### src/rtl/disp_pkg.sv
// Shared types and constants for the display scheduler.
// Slot field layout: {en, bcd[3:0], dp}; slot 0 sits in bits [5:0] of a 48-bit bus.
// Modes are ordered by display priority (RING > MSG > EDIT > TIME).
package disp_pkg;

  typedef enum logic [1:0] {
    MODE_TIME = 2'd0,
    MODE_EDIT = 2'd1,
    MODE_MSG  = 2'd2,
    MODE_RING = 2'd3
  } mode_t;

  typedef logic [5:0] slot_t;

  localparam slot_t SLOT_BLANK = 6'd0;
  localparam int    EN_BIT     = 5;
  localparam int    DP_BIT     = 0;
  localparam int    NUM_SLOTS  = 8;

  // Clear the enable bit of a slot so the driver blanks that digit.
  function automatic slot_t clr_en(slot_t s);
    slot_t r;
    r         = s;
    r[EN_BIT] = 1'b0;
    return r;
  endfunction

endpackage

### src/rtl/disp_scheduler_blink_prescaler.sv
// Blink prescaler: divides clk into blink half-periods and tracks the blink phase.
// Latency: tick is combinational from the count; phase updates on the tick edge.
// No backpressure; i_restart clears the count and forces phase on for the next cycle.
// Ports: i_clk, i_rst_n (async active-low), i_restart -> o_tick, o_phase (1 = on).
module blink_prescaler #(
  parameter int TICK_DIV = 50_000_000
) (
  input  logic i_clk,
  input  logic i_rst_n,
  input  logic i_restart,
  output logic o_tick,
  output logic o_phase
);

  localparam int CNT_W = (TICK_DIV < 2) ? 1 : $clog2(TICK_DIV);

  logic [CNT_W-1:0] r_cnt;
  logic             r_phase;
  logic             w_term;

  // Tick depends only on state so the scheduler can feed it back into
  // its mode decision (and from there into i_restart) without a loop.
  assign w_term  = (r_cnt == CNT_W'(TICK_DIV - 1));
  assign o_tick  = w_term;
  assign o_phase = r_phase;

  always_ff @(posedge i_clk or negedge i_rst_n) begin
    if (!i_rst_n) begin
      r_cnt   <= '0;
      r_phase <= 1'b1;
    end else if (i_restart) begin
      r_cnt   <= '0;
      r_phase <= 1'b1;
    end else if (w_term) begin
      r_cnt   <= '0;
      r_phase <= ~r_phase;
    end else begin
      r_cnt   <= r_cnt + CNT_W'(1);
    end
  end

endmodule

### src/rtl/disp_scheduler.sv
// Display scheduler: picks RING/MSG/EDIT/TIME content for eight digit slots.
// Latency: one cycle from any input to the registered slot/mode/ack/busy outputs.
// Message handshake: msg_req held until a one-cycle msg_ack; held off while ringing or busy.
// Ports: i_clk, i_rst_n, i_time_dig, i_alarm_dig, i_alarm_edit, i_edit_field, i_ringing,
//        i_msg_req, i_msg_data -> o_msg_ack, o_msg_busy, o_l0..o_l7, o_mode.
// Build option: define DISP_SCHED_BLINK_EN to blank edited/ringing digits on the off phase.
module disp_scheduler
  import disp_pkg::*;
#(
  parameter int TICK_DIV = 50_000_000,
  parameter int MSG_HOLD = 6
) (
  input  logic        i_clk,
  input  logic        i_rst_n,
  input  logic [47:0] i_time_dig,
  input  logic [47:0] i_alarm_dig,
  input  logic        i_alarm_edit,
  input  logic [1:0]  i_edit_field,
  input  logic        i_ringing,
  input  logic        i_msg_req,
  input  logic [47:0] i_msg_data,
  output logic        o_msg_ack,
  output logic        o_msg_busy,
  output logic [5:0]  o_l0,
  output logic [5:0]  o_l1,
  output logic [5:0]  o_l2,
  output logic [5:0]  o_l3,
  output logic [5:0]  o_l4,
  output logic [5:0]  o_l5,
  output logic [5:0]  o_l6,
  output logic [5:0]  o_l7,
  output logic [1:0]  o_mode
);

  // A hold of zero ticks would make a message invisible; treat it as one.
  localparam int HOLD   = (MSG_HOLD < 1) ? 1 : MSG_HOLD;
  localparam int HOLD_W = $clog2(HOLD + 1);

  mode_t             r_mode;
  logic              r_busy;
  logic              r_ack;
  logic [47:0]       r_msg;
  logic [HOLD_W-1:0] r_hold_cnt;
  slot_t             r_l [NUM_SLOTS];

  logic              w_tick;
  logic              w_phase;
  logic              w_accept;
  logic              w_hold_done;
  logic              w_busy_nxt;
  logic [HOLD_W-1:0] w_hold_nxt;
  mode_t             w_mode_nxt;
  logic              w_restart;
  logic              w_phase_nxt;
  logic [47:0]       w_msg_nxt;
  slot_t             w_l_nxt [NUM_SLOTS];

  blink_prescaler #(
    .TICK_DIV (TICK_DIV)
  ) u_prescaler (
    .i_clk     (i_clk),
    .i_rst_n   (i_rst_n),
    .i_restart (w_restart),
    .o_tick    (w_tick),
    .o_phase   (w_phase)
  );

  // Message handshake and hold timing.
  always_comb begin
    w_accept    = i_msg_req && !r_busy && !i_ringing;
    w_hold_done = r_busy && w_tick && (r_hold_cnt == HOLD_W'(HOLD - 1));
    w_msg_nxt   = w_accept ? i_msg_data : r_msg;

    // Ringing aborts a message outright; the hold count only runs while busy.
    w_busy_nxt = r_busy;
    if (i_ringing) begin
      w_busy_nxt = 1'b0;
    end else if (w_accept) begin
      w_busy_nxt = 1'b1;
    end else if (w_hold_done) begin
      w_busy_nxt = 1'b0;
    end

    w_hold_nxt = r_hold_cnt;
    if (!w_busy_nxt || w_accept) begin
      w_hold_nxt = '0;
    end else if (w_tick) begin
      w_hold_nxt = r_hold_cnt + HOLD_W'(1);
    end
  end

  // Mode priority is evaluated against next-cycle busy so that mode, busy
  // and the displayed message all switch on the same edge.
  always_comb begin
    if (i_ringing) begin
      w_mode_nxt = MODE_RING;
    end else if (w_busy_nxt) begin
      w_mode_nxt = MODE_MSG;
    end else if (i_alarm_edit) begin
      w_mode_nxt = MODE_EDIT;
    end else begin
      w_mode_nxt = MODE_TIME;
    end
  end

  assign w_restart = (w_mode_nxt != r_mode);

  // Slots are registered from the phase the prescaler will hold next cycle,
  // keeping the blanking aligned with the half-period it belongs to.
`ifdef DISP_SCHED_BLINK_EN
  assign w_phase_nxt = w_restart ? 1'b1 : (w_tick ? ~w_phase : w_phase);
`else
  logic w_unused_phase;
  assign w_unused_phase = w_phase;
  assign w_phase_nxt    = 1'b1;
`endif

  always_comb begin
    for (int i = 0; i < NUM_SLOTS; i++) begin
      w_l_nxt[i] = SLOT_BLANK;
      case (w_mode_nxt)
        MODE_TIME: w_l_nxt[i] = i_time_dig[i*6 +: 6];
        MODE_EDIT: begin
          w_l_nxt[i] = i_alarm_dig[i*6 +: 6];
          if (!w_phase_nxt && ((i >> 1) == int'(i_edit_field))) begin
            w_l_nxt[i] = clr_en(w_l_nxt[i]);
          end
        end
        MODE_MSG:  w_l_nxt[i] = w_msg_nxt[i*6 +: 6];
        default: begin
          w_l_nxt[i] = i_time_dig[i*6 +: 6];
          if (!w_phase_nxt) begin
            w_l_nxt[i] = clr_en(w_l_nxt[i]);
          end
        end
      endcase
    end
  end

  always_ff @(posedge i_clk or negedge i_rst_n) begin
    if (!i_rst_n) begin
      r_mode     <= MODE_TIME;
      r_busy     <= 1'b0;
      r_ack      <= 1'b0;
      r_msg      <= '0;
      r_hold_cnt <= '0;
      for (int i = 0; i < NUM_SLOTS; i++) begin
        r_l[i] <= SLOT_BLANK;
      end
    end else begin
      r_mode     <= w_mode_nxt;
      r_busy     <= w_busy_nxt;
      r_ack      <= w_accept;
      r_msg      <= w_msg_nxt;
      r_hold_cnt <= w_hold_nxt;
      for (int i = 0; i < NUM_SLOTS; i++) begin
        r_l[i] <= w_l_nxt[i];
      end
    end
  end

  assign o_msg_ack  = r_ack;
  assign o_msg_busy = r_busy;
  assign o_mode     = r_mode;
  assign o_l0       = r_l[0];
  assign o_l1       = r_l[1];
  assign o_l2       = r_l[2];
  assign o_l3       = r_l[3];
  assign o_l4       = r_l[4];
  assign o_l5       = r_l[5];
  assign o_l6       = r_l[6];
  assign o_l7       = r_l[7];

endmodule

### config.mk
export PLATFORM = asap7
export DESIGN_NAME = disp_scheduler
export DESIGN_NICKNAME = d
export VERILOG_FILES = /design/src/rtl/disp_pkg.sv /design/src/rtl/disp_scheduler_blink_prescaler.sv /design/src/rtl/disp_scheduler.sv
export SDC_FILE = /design/constraint.sdc
export NUM_CORES = 1
export LEC_CHECK = 0
export ABC_CLOCK_PERIOD_IN_PS = 495
export BUFFER_PORTS_ARGS = -buffer_cell BUFx2_ASAP7_75t_R
export CORE_MARGIN = 3
export CORE_UTILIZATION = 54
export CORNER = TC
export DETAILED_ROUTE_END_ITERATION = 6
export PLACE_DENSITY_LB_ADDON = 0.15
export SYNTH_ARGS = -nofsm -noshare
export SYNTH_HDL_FRONTEND = slang
export SYNTH_SLANG_ARGS = --single-unit
export TNS_END_PERCENT = 30
### constraint.sdc
# times in ps, capacitances in fF
create_clock -name i_clk -period 495 [get_ports i_clk]
set_input_delay 49.5 -clock i_clk [delete_from_list [all_inputs] [get_ports i_clk]]
set_output_delay 49.5 -clock i_clk [all_outputs]
set_load 1 [all_outputs]
==> results of run 1 <==
critical path, stage by stage, from the launching register on:
cell	delay, ps
DFFASRHQNx1	75
OR5x1	74
OR3x1	37
OR4x1	49
OA21x2	33
BUFx3	50
OA21x2	47
AO21x1	23
how the worst min path moves through the flow:
stage | slack [ps] | cells past startpoint | end | start
3_5_place_dp | 67 | 2 | r_msg[13] | r_msg[13]
4_1_cts | 1 | 2 | o_mode[0] | i_ringing
2_1_floorplan | 28 | 0 | o_l0[0] | i_rst_n
5_1_grt | 0.8 | 3 | o_l2[4] | i_time_dig[16]
3_3_place_gp | 67 | 2 | r_msg[39] | r_msg[39]
6_report | -2 | 2 | o_l2[4] | i_rst_n
registers in the layout, indices dropped and copies added, names as in the netlist:
signal             cells
o_l5                   6
u_prescaler.r_cnt     26
o_l4                   6
r_hold_cnt             3
r_msg                 48
o_l2                   6
o_msg_ack              1
o_l7                   6
o_msg_busy             1
o_l3                   6
o_mode                 2
o_l1                   6
o_l6                   6
o_l0                   6
cell type report:
cell class              count  area, sq um
clock buffers              24         4.62
clock inverters             7        0.569
fillers                   888         43.6
inverters                  65         2.87
multi-input cells         404         38.2
flip-flops and latches    129         48.9
well taps                  94         2.74
tie cells                 129         5.64
repair buffers            261         19.3
power groups by stage:
stage	combinational [mW]	sequential [mW]	clock [mW]
6_report	0.212	0.323	0.317
3_3_place_gp	0.202	0.328	0
3_5_place_dp	0.205	0.329	0
4_1_cts	0.213	0.323	0.319
2_1_floorplan	0.143	0.326	0
5_1_grt	0.224	0.325	0.329
per-layer routing:
metal	up-vias	routed length, microns	global-route usage
M1	2766	-	-
M2	3968	775	0.157
M3	555	1150	0.152
M4	142	352	0.0459
M5	0	244	0.0500
M6	0	0	0
M7	-	0	0
placed cells by master (no fill, tap or decap), types with 3 or more instances in the layout:
cell type	n
XOR2x2	8
INVx3	3
OAI21x1	6
DFFASRHQNx1	129
NAND2x1	62
TIEHIx1	129
OA21x2	102
OR3x1	16
AND2x2	10
BUFx10	17
INVx1	63
OR4x1	11
OR2x2	5
NOR2x1	8
INVx4	4
OR5x1	6
AND3x1	66
BUFx8	6
AO21x1	97
BUFx3	10
BUFx2	249
cells in the mapped netlist, drive strengths merged:
master and count:
AND2 10, AND3 67, AO21 97, AO221 1
AOI21 1, BUF 46, DFFASRHQN 129, INV 65
NAND2 62, NOR2 8, OA21 102, OA211 2
OAI21 6, OAI22 1, OR2 5, OR3 16
OR4 11, OR5 6, TIEHI 1, XNOR2 1
XOR2 8
logic make-up (layout without fill, tap and decap cells):
| logic type | count (synthesis) | count (layout) | share of synthesized area |
|---|---|---|---|
| buf+inv | 111 | 357 | 0.0674 |
| compound gates | 210 | 210 | 0.217 |
| other cells | 1 | 129 | 0.000468 |
| flops | 129 | 129 | 0.523 |
| xor+xnor | 9 | 9 | 0.0154 |
| simple gates | 185 | 185 | 0.177 |
per-stage QoR:
stage                     instance area, sq um   util  hold slack [ps]
after floorplan                           99.1      -             28.3
after global placement                     114  0.685             66.7
after detailed placement                   114  0.685             67.3
after CTS                                  123  0.737             1.10
after global routing                       123  0.738            0.831
final                                      123  0.738            -2.30
==> results.cfg, run 1 <==
[worst_setup_path]
r2r-start = u_prescaler.r_cnt[0]
reg2regPathDepth = 7
worst-setup-path-type = register to register
cp_max_fo = 49
worstReg2RegEnd = o_l0[1]
setup.worst_path.start = u_prescaler.r_cnt[0]
r2r_setup_slack_ps = 73
cp.required_ps = 569
worstSetupStartpointType = register
crit_path_end_kind = register
crit_end = o_l0[1]
worstPathArrival_ps = 496

[clock_network]
clk_path_buf_depth = 2
cts_made_buffers = 17
clock_sinks = 129
cts.clk_slew.worst_paths_ps = 15
cts_tree = done
clock-root-buffer = BUFx4
ctsHoldBuffers = 48
cts_resized = 0
htree_levels = 4
clock_latency_ps = 83
cts_setup_buffers = 0

[floorplan]
fp-row-count = 47
io-pin-count = 203
die_area_sq_um = 367
die_x_microns = 19.2
core-area_sq_um = 167
die_h_microns = 19.2
start_util = 0.561

[synth]
synth_top_area_frac = 0.523
synth.area.top_cells = DFFASRHQNx1 (52%), OA21x2 (11%), AO21x1 (9.1%)
yosysTopAreaCell = DFFASRHQNx1
ys_seq_area_frac = 0.523
netlist_area_sq_um = 93.5
synth_cell_types = 23
synth_area_per_cell_sq_um = 0.145
yosysWarnings = 1
syn_inst = 645
synth-seq-cells = 129

[sta]
rsz0062_at_grt = no
layout_min_cycle_time_ps = 422
hold_viol = 1
fin_crit_sh = 0.852
fin_worst_skew_ps = 5.44
fin_ws_ps = 73.3
slew-limit-headroom = 0.190
setup_violations = 0
slew_viol_final = 0
worst_pin_slew_ps = 259
fin_hold_ws_ps = -2.30
tns_ps = 0
fmaxAchievable_mhz = 2370

[placed_design]
place_inst = 1032
port-buffer-count = 200
dp_slack_ps = 87.7
gp_congestion = 0.555
detailed_place_hpwl_mm = 1.92

[pwr]
p_int_mw = 0.614
total_power_mw = 0.852
p_comb_frac = 0.249
p_sw_mw = 0.239
netSwitchingFraction = 0.280
p_clk_frac = 0.372
p_seq_frac = 0.379
peakVddDrop_mv = 2.40
p_leak_nw = 86.0
p_per_area_mw_per_mm2 = 6940

[finish]
layout.cells.non_filler = 1113
layout-drive-gt1-share = 0.415
antennaDiodeCount = 0
final_nets = 1158
areaGrowthSynthToFinish_pct = 31.5

[routing]
drt-wirelength-per-cell_microns = 2.27
num_vias = 7431
route.detailed.drc = 0
antenna_left = 0
routed_wl_mm = 2.52
first_pass_iters = 4
viasPerCell = 6.68
drt-initial-drc-count = 193

[grt]
grt_pass1_wl_mm = 3.78
grt_usage = 0.0815
grt_max_degree = 97
grt_pass1_vias = 7061
grt_remaining_overflow = 0

[status]
outcome = complete, but fails checks
violations = hold timing

[hold_path]
hold_class = input port to async pin

[run]
maxCapViolCount = 0
No activity file was read; power rests on OpenSTA's default activity.
==> run 2: changes to the inputs <==
- CORE_UTILIZATION: 54 -> 40
- MAX_ROUTING_LAYER: unset -> M5
==> run 2 against run 1 <==
Net effect: the flow now finishes without violations; hold slack improved by 6.7 ps; clock power decreased by 2%; flip-flop and latch count unchanged; global-route usage increased by 0.45 points; worst setup slack got worse by 8.3 ps; clock-buffer cell count decreased by 4; total power decreased by 0.75%; cell area increased by 0.59%; maximum frequency decreased by 1.9%; critical endpoint is now o_l7[5]; highest routed layer unchanged.
==> results.cfg, run 2 (synthesis gave the netlist of run 1 again) <==
[worst_setup_path]
crit_slowest_cell = DFFASRHQNx1
path_cells = OR5x1, OR3x1, OR4x1, OA21x2, BUFx3, OA21x2, AO21x1
worst-setup-path-type = register to register
crit_path_end_kind = register
worstPathArrival_ps = 505
cp.required_ps = 570
cpMostUsedCell = OA21x2
cp_max_fo = 47
worstSetupStartpointType = register
cpPeakStageDelay_ps = 76
critPathBufInv = 1
crit_family = simple AND/OR/NAND/NOR gates

[clock_network]
clk_path_buf_depth = 2
cts_tree = done
cts_made_buffers = 17
htree_levels = 4
cts.clk_slew.worst_paths_ps = 15
clock-root-buffer = BUFx4
cts_setup_buffers = 0
clock_sinks = 129
clock_latency_ps = 83

[grt]
grt_remaining_overflow = 0
grt_pass1_wl_mm = 3.78
grt_usage = 0.0861
grt_max_degree = 97
grt_pass1_vias = 6564

[routing]
m2_length_microns = 945
route.detailed.drc = 0
viasPerCell = 6.39
drt-wirelength-per-cell_microns = 2.26
drt-initial-drc-count = 122
num_vias = 7232
first_pass_iters = 3
wl_m3_mm = 1.13
wl_m4_microns = 253
antenna_left = 0
routed_wl_mm = 2.55

[sta]
fmaxAchievable_mhz = 2330
fin_crit_sh = 0.869
fin_worst_skew_ps = 5.62
layout_min_cycle_time_ps = 430
setup_violations = 0
tns_ps = 0
fin_ws_ps = 65.0
worst_pin_slew_ps = 305
hold_viol = 0
rsz0062_at_grt = no
slew-limit-headroom = 0.0465
slew_viol_final = 0

[floorplan]
fp-row-count = 55
io-pin-count = 203
die_x_microns = 21.3
core-area_sq_um = 226
start_util = 0.413
die_h_microns = 21.3
die_area_sq_um = 453

[finish]
final_util = 0.547
regMostFlops = r_msg
n_fill_cell = 1291
final_nets = 1160
final_cell_mix = BUFx2 (253), DFFASRHQNx1 (129), TIEHIx1 (129), OA21x2 (102), AO21x1 (97)
layout-drive-gt1-share = 0.417
largest_reg_flops = 48
antennaDiodeCount = 0
reg.largest.list = r_msg: 48 flops, u_prescaler.r_cnt: 26 flops
areaGrowthSynthToFinish_pct = 32.3
final_common_cell = BUFx2

[status]
outcome = finished, final reports clean

[pwr]
p_int_mw = 0.591
peakVddDrop_mv = 2.75
p_clk_frac = 0.369
p_comb_frac = 0.251
netSwitchingFraction = 0.301
p_seq_frac = 0.381
p_per_area_mw_per_mm2 = 6840
p_leak_nw = 86.0
p_sw_mw = 0.255

[placed_design]
dp_slack_ps = 81.4
port-buffer-count = 200
detailed_place_hpwl_mm = 1.92
gp_congestion = 0.566

[run]
maxCapViolCount = 0

[hold_path]
hold_class = input port to async pin
==> run 2: worst paths after layout <==
check	endpoint	cells past startpoint	from	slack, ps
max in group asynchronous	r_msg[24]	3	i_rst_n	365
min	o_l0[5]	2	i_rst_n	4
min in group i_clk	o_l7[3]	3	i_time_dig[45]	5
max reg2reg	o_l7[5]	7	u_prescaler.r_cnt[0]	65
max	o_l7[5]	7	u_prescaler.r_cnt[0]	65
min reg2reg	r_msg[32]	2	r_msg[32]	67
==> run 2: area by class of cell <==
class                      count  area (sq um)  share of cell area
tie                          129          5.64              0.0456
inverter                      65          2.87              0.0232
multi-input combinational    404          38.2               0.309
clock buffer                  20          3.82              0.0309
clock inverter                12          1.43              0.0116
tap                          110          3.21              0.0259
sequential                   129          48.9               0.396
timing repair buffer         263          19.5               0.158
==> run 2: power by group through the flow <==
stage | combinational [mW] | sequential, mW | clock, mW
CTS | 0.215 | 0.323 | 0.316
global placement | 0.206 | 0.327 | 0
finish | 0.212 | 0.322 | 0.312
detailed placement | 0.207 | 0.328 | 0
global route | 0.225 | 0.324 | 0.326
floorplan | 0.143 | 0.326 | 0
==> run 2: timing repair <==
| item | CTS | global route |
|---|---|---|
| resized for setup | 0 | 0 |
| hold buffers | 50 | 3 |
| setup endpoints to repair | 0 | 0 |
| hold endpoints to repair | 73 | 3 |
==> run 2: layer usage <==
| layer | share of wire | global-route usage |
|---|---|---|
| M2 | 0.37 | 0.141 |
| M3 | 0.44 | 0.122 |
| M4 | 0.099 | 0.0262 |
| M5 | 0.087 | 0.0360 |
| M6 | 0 | - |
| M7 | 0 | - |
==> run 2: stage by stage <==
step,instances,hold slack [ps],area [sq um],power [mW]
2_1_floorplan,773,28.3,99.1,0.470
3_3_place_gp,1047,66.8,114,0.533
3_5_place_dp,1047,67.0,114,0.535
4_1_cts,1129,1.72,123,0.853
5_1_grt,1132,0.0562,124,0.875
6_report,1132,4.36,124,0.846
